## src/rtl/pipe_stall_ctrl.sv

```systemverilog
// ---------------------------------------------------------------------------
// pipe_stall_ctrl
//
// Stall and flush sequencer for the 4-stage pipeline (IF, ID, EXE, LSU/WB).
// It handles the hazards that forwarding cannot cover: load-use, branch
// mispredict, data-memory wait and instruction-fetch wait. From these it
// drives the per-stage register enables and the NOP-insertion controls. It
// also keeps two saturating performance counters.
//
// Parameters
//   LOAD_LAT      data-memory read latency; a load-use hazard holds ID for
//                 this many cycles (1..8)
//   FLUSH_CYCLES  cycles IF/ID is killed after a mispredict (1..8)
//
// Ports
//   clk, rst                  clock, synchronous active-high reset
//   id_rs1_addr/id_rs2_addr   source registers of the ID instruction
//   id_rs1_used/id_rs2_used   ID instruction actually reads rs1/rs2
//   exe_wr_addr, exe_reg_wr   destination and write flag of the EXE instr
//   exe_is_load               EXE instruction is a load
//   br_mispredict             EXE branch resolved against the prediction
//   lsu_req, lsu_ack          outstanding data access / completes this cycle
//   imem_ready                instruction fetch data valid this cycle
//   pc_en, ifid_en, idexe_en, exelsu_en   pipeline register enables
//   ifid_flush, idexe_flush   load a NOP into IF/ID or ID/EXE
//   ctrl_state                RUN=0, LOAD_STALL=1, MEM_WAIT=2, FLUSH=3
//   stall_count               cycles with pc_en low (saturating)
//   flush_count               accepted mispredicts (saturating)
// ---------------------------------------------------------------------------
module pipe_stall_ctrl #(
  parameter int LOAD_LAT     = 1,
  parameter int FLUSH_CYCLES = 1
) (
  input  logic        clk,
  input  logic        rst,
  input  logic [4:0]  id_rs1_addr,
  input  logic [4:0]  id_rs2_addr,
  input  logic        id_rs1_used,
  input  logic        id_rs2_used,
  input  logic [4:0]  exe_wr_addr,
  input  logic        exe_reg_wr,
  input  logic        exe_is_load,
  input  logic        br_mispredict,
  input  logic        lsu_req,
  input  logic        lsu_ack,
  input  logic        imem_ready,
  output logic        pc_en,
  output logic        ifid_en,
  output logic        idexe_en,
  output logic        exelsu_en,
  output logic        ifid_flush,
  output logic        idexe_flush,
  output logic [1:0]  ctrl_state,
  output logic [31:0] stall_count,
  output logic [15:0] flush_count
);

  typedef enum logic [1:0] {
    RUN        = 2'd0,
    LOAD_STALL = 2'd1,
    MEM_WAIT   = 2'd2,
    FLUSH      = 2'd3
  } state_t;

  state_t      state_q;
  state_t      state_d;
  logic [3:0]  cnt_q;
  logic [3:0]  cnt_d;
  logic [31:0] stall_count_q;
  logic [15:0] flush_count_q;

  logic load_use;
  logic mem_wait;
  logic run_eval;
  logic last_cycle;
  logic flush_take;

  // Hazard terms. Register x0 never creates a dependency, so a load that
  // targets x0 must not stall.
  assign load_use = exe_is_load & exe_reg_wr & (exe_wr_addr != 5'd0) &
                    ((id_rs1_used & (id_rs1_addr == exe_wr_addr)) |
                     (id_rs2_used & (id_rs2_addr == exe_wr_addr)));
  assign mem_wait = lsu_req & ~lsu_ack;

  // Next-state and output decode. The RUN priority chain (mispredict,
  // load-use, fetch wait, normal) is shared by RUN and by the ack cycle of
  // MEM_WAIT. run_eval selects it, so a mispredict held during a memory wait
  // is taken once the wait completes. The down-counter holds the remaining
  // extra cycles. A multi-cycle state therefore leaves when the counter is
  // about to reach zero. The entry cycle in RUN counts as the first cycle.
  // Reset is applied last so that it overrides every output.
  always_comb begin
    pc_en       = 1'b0;
    ifid_en     = 1'b0;
    idexe_en    = 1'b0;
    exelsu_en   = 1'b0;
    ifid_flush  = 1'b0;
    idexe_flush = 1'b0;
    state_d     = state_q;
    cnt_d       = cnt_q;
    flush_take  = 1'b0;
    run_eval    = 1'b0;
    last_cycle  = (cnt_q <= 4'd1);

    case (state_q)
      RUN: begin
        if (mem_wait) begin
          state_d = MEM_WAIT;
        end else begin
          run_eval = 1'b1;
        end
      end
      LOAD_STALL: begin
        if (mem_wait) begin
          state_d = MEM_WAIT;
          cnt_d   = 4'd0;
        end else begin
          idexe_en    = 1'b1;
          idexe_flush = 1'b1;
          exelsu_en   = 1'b1;
          cnt_d       = last_cycle ? 4'd0 : cnt_q - 4'd1;
          if (last_cycle) begin
            state_d = RUN;
          end
        end
      end
      MEM_WAIT: begin
        if (lsu_ack) begin
          state_d  = RUN;
          run_eval = 1'b1;
        end
      end
      FLUSH: begin
        if (mem_wait) begin
          state_d = MEM_WAIT;
          cnt_d   = 4'd0;
        end else begin
          pc_en      = imem_ready;
          ifid_en    = 1'b1;
          idexe_en   = 1'b1;
          exelsu_en  = 1'b1;
          ifid_flush = 1'b1;
          cnt_d      = last_cycle ? 4'd0 : cnt_q - 4'd1;
          if (last_cycle) begin
            state_d = RUN;
          end
        end
      end
      default: begin
        state_d = RUN;
        cnt_d   = 4'd0;
      end
    endcase

    if (run_eval) begin
      if (br_mispredict) begin
        pc_en       = 1'b1;
        ifid_en     = 1'b1;
        idexe_en    = 1'b1;
        exelsu_en   = 1'b1;
        ifid_flush  = 1'b1;
        idexe_flush = 1'b1;
        flush_take  = 1'b1;
        if (FLUSH_CYCLES > 1) begin
          state_d = FLUSH;
          cnt_d   = 4'(FLUSH_CYCLES - 1);
        end else begin
          state_d = RUN;
        end
      end else if (load_use) begin
        idexe_en    = 1'b1;
        idexe_flush = 1'b1;
        exelsu_en   = 1'b1;
        if (LOAD_LAT > 1) begin
          state_d = LOAD_STALL;
          cnt_d   = 4'(LOAD_LAT - 1);
        end else begin
          state_d = RUN;
        end
      end else if (!imem_ready) begin
        ifid_en    = 1'b1;
        ifid_flush = 1'b1;
        idexe_en   = 1'b1;
        exelsu_en  = 1'b1;
      end else begin
        pc_en     = 1'b1;
        ifid_en   = 1'b1;
        idexe_en  = 1'b1;
        exelsu_en = 1'b1;
      end
    end

    if (rst) begin
      pc_en       = 1'b0;
      ifid_en     = 1'b0;
      idexe_en    = 1'b0;
      exelsu_en   = 1'b0;
      ifid_flush  = 1'b1;
      idexe_flush = 1'b1;
      flush_take  = 1'b0;
    end
  end

  // State, down-counter and perf counters. Reset drops any stall, flush or
  // wait in progress. Both counters stick at all-ones rather than wrap.
  always_ff @(posedge clk) begin
    if (rst) begin
      state_q       <= RUN;
      cnt_q         <= 4'd0;
      stall_count_q <= 32'd0;
      flush_count_q <= 16'd0;
    end else begin
      state_q <= state_d;
      cnt_q   <= cnt_d;
      if (!pc_en && (stall_count_q != 32'hFFFF_FFFF)) begin
        stall_count_q <= stall_count_q + 32'd1;
      end
      if (flush_take && (flush_count_q != 16'hFFFF)) begin
        flush_count_q <= flush_count_q + 16'd1;
      end
    end
  end

  assign ctrl_state  = state_q;
  assign stall_count = stall_count_q;
  assign flush_count = flush_count_q;

endmodule

```

## config.mk

```make
export PLATFORM = asap7
export DESIGN_NAME = pipe_stall_ctrl
export DESIGN_NICKNAME = d
export VERILOG_FILES = /design/src/rtl/pipe_stall_ctrl.sv
export SDC_FILE = /design/constraint.sdc
export NUM_CORES = 1
export LEC_CHECK = 0
export BUFFER_PORTS_ARGS = -buffer_cell BUFx2_ASAP7_75t_R
export CORE_MARGIN = 1
export CORE_UTILIZATION = 40
export CORNER = BC
export DETAILED_ROUTE_END_ITERATION = 6
export GPL_ROUTABILITY_DRIVEN = 1
export GPL_TIMING_DRIVEN = 0
export PLACE_DENSITY_LB_ADDON = 0.15
export SLEW_MARGIN = 20
export SYNTH_ARGS = -nofsm -noshare
export SYNTH_HDL_FRONTEND = slang
export SYNTH_SLANG_ARGS = --single-unit
export TNS_END_PERCENT = 100
```

## constraint.sdc

```tcl
# times in ps, capacitances in fF
create_clock -name clk -period 269 [get_ports clk]
set_input_delay 13.45 -clock clk [delete_from_list [all_inputs] [get_ports clk]]
set_output_delay 13.45 -clock clk [all_outputs]
set_load 2 [all_outputs]
```

* Yosys cells after proc, flatten, opt, wreduce, memory -nomap -nowiden
Cells that the tools add are included.
** Storage, ports and cells
- Register bits after elaboration :: 54
- Input port bits :: 25
- Output and inout port bits :: 56
** Operators by class
- $add $sub $neg :: 3
- Order comparisons :: 1
- Eq/ne operators :: 7
- Multiplexer cells :: 41
- Bitwise gates (word level) :: 8
- Reduce and logical (&&, ||, !) cells :: 6
** Operator list (number)
- 32-bit by 1-bit adder with 32-bit output, second input constant :: 1
- 32-bit != test, second input constant :: 1
- 1-bit 2-to-1 mux :: 30
- 16-bit by 1-bit adder with 16-bit output, second input constant :: 1
- 16-bit != test, second input constant :: 1
- 2-bit 2-to-1 mux :: 7
- 5-bit equality test :: 2
- 4-bit 2-to-1 mux :: 2
- 1-bit AND :: 6
- 2-bit case mux with 3 select lines :: 1
- 5-bit nonzero test :: 1
- 2-bit equality test, second input constant :: 2
- 4-bit by 1-bit less-or-equal comparator with 1-bit output, second input constant :: 1
- 4-bit by 1-bit subtractor with 4-bit output, second input constant :: 1
- 2-bit by 1-bit equality test with 1-bit output, second input constant :: 1
- 1-bit logical AND :: 2
- 2-bit zero test :: 1
- 1-bit case mux with 2 select lines :: 1
- 2-bit OR reduction :: 1
- 1-bit zero test :: 1
- 1-bit NOT :: 1
- 1-bit OR :: 1

* Depth between registers and ports, before layout
- Depth after elaboration :: 11
- Mapped depth :: 10
- Mapped depth without buffers :: 8

* Worst setup path before layout
OpenSTA, ideal clock, no wires.
- Path type :: register -> register
- From :: reg stall_count_q[0] (netlist: stall_count[0])
- To :: reg stall_count_q[25] (netlist: stall_count[25])
- Arrival time :: 221.0 ps
- Setup slack :: 32.9 ps
- Stages on the path, launching flop included :: 9
- Buffers on the path :: 1
- Path through :: DFFHQNx1 > OR4x2 > NOR3x2 > AND4x2 > NAND2x2 > OA211x2 > BUFx6f > XNOR2x2 > AND2x2
** On the way
- Word-level cells in the longest chain between the ends :: 2
- Elaborated cells between the ends (all ways) :: 3
- Classes of those cells :: add/sub (1); eq/ne (1); reduce/logical (1)
** Ends and longest elaborated chain
- start: declaration :: RTL line 69 : logic [31:0] stall_count_q;
- start signal: assignment :: RTL line 216 : stall_count_q <= stall_count_q + 32'd1;
- branches (longest 2 deep; another with 32-bit by 1-bit adder with 32-bit output)
Several ways; the timed one is not identified.
A chain may end at the register's enable or synchronous reset.

* Final worst setup path
- From :: reg state_q[0] (netlist: ctrl_state[0])
- To :: out pc_en
** On the way
- Word-level cells in the longest chain between the ends :: 7
- Elaborated cells between the ends (all ways) :: 10
- Classes of those cells :: eq/ne (2); mux (7); reduce/logical (1)
** Ends and longest elaborated chain
- start: declaration :: RTL line 65 : state_t state_q;
- start signal: assignment :: RTL line 213 : state_q <= state_d;
- 2-bit equality test :: RTL line 105 : case (state_q)
- 1-bit 2-to-1 mux :: RTL line 105
- 1-bit 2-to-1 mux :: RTL line 180 : end else if (!imem_ready) begin
- 1-bit 2-to-1 mux :: RTL line 170 : end else if (load_use) begin
- 1-bit 2-to-1 mux :: RTL line 156 : if (br_mispredict) begin
- 1-bit 2-to-1 mux * :: RTL line 155 : if (run_eval) begin
- 1-bit 2-to-1 mux * :: RTL line 193 : if (rst) begin
- end: declaration :: RTL line 47 : output logic pc_en,
Every way passes the cells marked *; elsewhere a longest branch is shown, timed or not.

==> flow_metrics.py <==
metrics = {
    "outcome": {
        "outcome": "finished clean",
    },
    "power_and_ir_drop": {
        "swShare": 0.2784,
        "p_seq_frac": 0.564,
        "leakagePower_nw": 36.08,
        "power_frac_comb": 0.130,
        "peakVddDrop_v": 0.004108,
        "power_switching_mw": 0.1515,
        "p_per_area_nw_per_um2": 9859,
        "p_int_mw": 0.3927,
        "power.share.clock": 0.307,
        "total_power_mw": 0.5442,
    },
    "route": {
        "dr_wl_m3_um": 451,
        "dr_total_vias": 3506,
        "wl_per_cell_um": 1.826,
        "drtPass1Iterations": 4,
        "route.layer.m2.wl_um": 412,
        "dr_wl_m4_um": 87,
        "drtAntennaViolNets": 0,
        "post-route-drc-count": 0,
        "routed_wl_um": 984,
        "viasPerCell": 6.505,
        "drtIter0Drc": 84,
    },
    "grt": {
        "grtUsageTotal": 0.07384,
        "grt_overflow": 0,
        "grt_pass1_wl_um": 1582,
        "grt_pass1_vias": 3334,
        "grt_max_degree": 19,
    },
    "logic_synthesis": {
        "ys_warn_count": 1,
        "synth_area_per_cell_um2": 0.1242,
        "syn_area_um2": 46.20,
        "yosysUniqueCellTypes": 41,
        "synthCells": 372,
        "synthesis.nets": 397,
        "ys_ff_latch": 54,
        "synth-seq-area-share": 0.3408,
    },
    "sta": {
        "hold_viol": 0,
        "relSlewSlack": 0.8485,
        "max_freq_ghz": 3.872,
        "clock_skew_ps": 4.357,
        "worst_slack_ps": 10.72,
        "whs_ps": 5.216,
        "rsz0062_at_grt": "no",
        "fin_crit_sh": 0.9602,
        "setup_viol": 0,
        "slew_viol_final": 0,
        "setup_tns_ps": 0,
        "worst_slew_pin_slew_ps": 48.47,
        "min_period_ps": 258.3,
    },
    "placed_design": {
        "gp_congestion": 0.5536,
        "io_buffers": 80,
        "postPlaceCellArea_um2": 54.31,
        "dp_hpwl_um": 766.8,
        "dp_cells": 530,
        "dp_slack_ps": 20.39,
    },
    "clock_tree": {
        "cts_setup_buffers": 0,
        "numCtsBuffers": 5,
        "clk_pin_slew_worst_paths_ps": 25,
        "h-tree-depth": 2,
        "cts_tree": "built",
        "insertion_delay_ps": 46,
        "root_buffer": "BUFx4",
        "clockBufferDepth": 2,
        "clkSinkCount": 54,
    },
    "die": {
        "pin_count": 81,
        "die_area_um2": 162.5,
        "placementRows": 39,
        "die_w_um": 12.75,
        "start_util": 0.4104,
        "die_y_um": 12.75,
        "core_area_um2": 112.6,
    },
    "setup_path": {
        "cp.arrival_ps": 245,
        "startpoint_type": "flip-flop",
        "critPathKind": "reg -> out",
        "cp-end-kind": "output port",
        "timing.critical_path.required_ps": 256,
        "crit_fanout": 15,
    },
    "cells_and_area": {
        "synthToLayoutAreaGrowth_pct": 19.47,
        "n_fill_cell": 641,
        "multiInputGateArea_um2": 26.10,
        "final_cells": 539,
        "design_area_um2": 55.20,
        "antenna_cells": 0,
        "seq_area_um2": 15.75,
        "fin_util": 0.4903,
        "drive_above_1_share": 0.4165,
        "nets": 485,
    },
    "min_path": {
        "holdCritPathClass": "in -> reg",
    },
    "flow_run": {
        "maxCapViolations": 0,
    },
}
-- power by group through the flow --
stage	clock [mW]	combinational [mW]	sequential [mW]
after floorplan	0	0.0489	0.319
after global placement	0	0.0706	0.319
after detailed placement	0	0.0709	0.319
after CTS	0.171	0.0709	0.307
after global routing	0.178	0.0739	0.307
final	0.167	0.0705	0.307
-- worst max-delay path, stage by stage (launching register included) --
cell	delay (ps)
DFFHQNx1	41
BUFx4f	19
INVx4	10
OA211x2	32
OR2x2	21
AO211x2	21
NAND2x2	15
INVx4	16
BUFx2	21
-- cells by family after synthesis --
family,Yosys count,synth area share
flops,54,0.3408
xor+xnor,18,0.06248
buf+inv,78,0.09435
compound gates,85,0.2035
simple gates,137,0.2988
-- per-layer routing --
| metal | part of all wire | up-vias | global-route usage |
|---|---|---|---|
| M7 | 0 | - | 0 |
| M6 | 0 | 0 | 0 |
| M5 | 0.033 | 0 | 0.02082 |
| M4 | 0.088 | 48 | 0.02818 |
| M3 | 0.46 | 183 | 0.1373 |
| M2 | 0.42 | 1820 | 0.1767 |
| M1 | - | 1455 | - |
-- cell usage in the layout (no fill, tap or decap), types with 2 or more instances in the layout --
| master | Yosys | routed |
|---|---|---|
| AND2x2 | 10 | 10 |
| OR3x2 | 3 | 3 |
| BUFx2 | 7 | 89 |
| AOI211x1 | 4 | 4 |
| INVx4 | 1 | 2 |
| XNOR2x2 | 9 | 9 |
| OR2x4 | 3 | 3 |
| DFFHQNx1 | 54 | 54 |
| BUFx6f | 5 | 5 |
| XOR2x2 | 9 | 9 |
| OR4x1 | 11 | 11 |
| OR2x2 | 6 | 6 |
| OR3x1 | 25 | 25 |
| AOI21x1 | 7 | 7 |
| BUFx4 | 0 | 5 |
| OR5x1 | 10 | 10 |
| OA21x2 | 19 | 19 |
| NAND2x2 | 3 | 3 |
| AND3x1 | 24 | 24 |
| NAND2x1 | 10 | 10 |
| AND4x1 | 4 | 4 |
| OR4x2 | 4 | 4 |
| OAI21x1 | 12 | 12 |
| NOR2x1 | 16 | 16 |
| AO21x1 | 23 | 23 |
| INVx1 | 61 | 61 |
| INVx5 | 0 | 3 |
| OA211x2 | 15 | 15 |
| NOR3x1 | 2 | 2 |
-- timing repair --
action,in CTS,in global routing
resized for setup,0,1
endpoints found under the setup margin,1,1
gates cloned,0,0
pin swaps,0,0
hold buffers,2,0
hold endpoints to repair,5,0
-- cells in the mapped netlist (all sizes together) --
cell	instances	area, um2
BUF	15	1.531
AO21	23	2.012
OR4	15	1.589
NAND3	2	0.4520
DFFHQN	54	15.75
OAI22	1	0.1458
AOI211	4	0.6998
AO211	1	0.2333
OA21	19	1.939
NAND2	13	1.312
AO221	1	0.1458
OAI21	12	1.400
AOI21	7	0.8165
AND4	5	0.5249
AND5	2	0.4082
AND3	24	2.100
AOI22	1	0.1458
NOR3	3	0.6124
OA211	15	1.750
OR3	28	2.493
AO32	1	0.1166
OR2	9	0.8748
NOR2	16	1.400
INV	63	2.829
XNOR2	9	1.443
OR5	10	1.166
XOR2	9	1.443
AND2	10	0.8748
-- final timing paths --
kind	cells past startpoint	end	from	slack, ps
max reg2reg	10	stall_count[27]	ctrl_state[0]	17
min	4	cnt_q[3]	lsu_ack	5
max	8	pc_en	ctrl_state[0]	11
min reg2reg	1	cnt_q[3]	cnt_q[3]	35
-- registers in the layout, summed over array words and instances, names as in the netlist --
signal,flops
flush_count,16
ctrl_state,2
cnt_q,4
stall_count,32
-- layout make-up --
cell class	instances	share of cell area
Multi-Input combinational cell	240	0.4728
Buffer	14	0.02615
Clock inverter	3	0.005547
Clock buffer	5	0.009245
Sequential cell	54	0.2853
Inverter	63	0.05151
Tap cell	78	0.04120
Timing Repair Buffer	82	0.1083
Power figures use the tool's default switching activity.
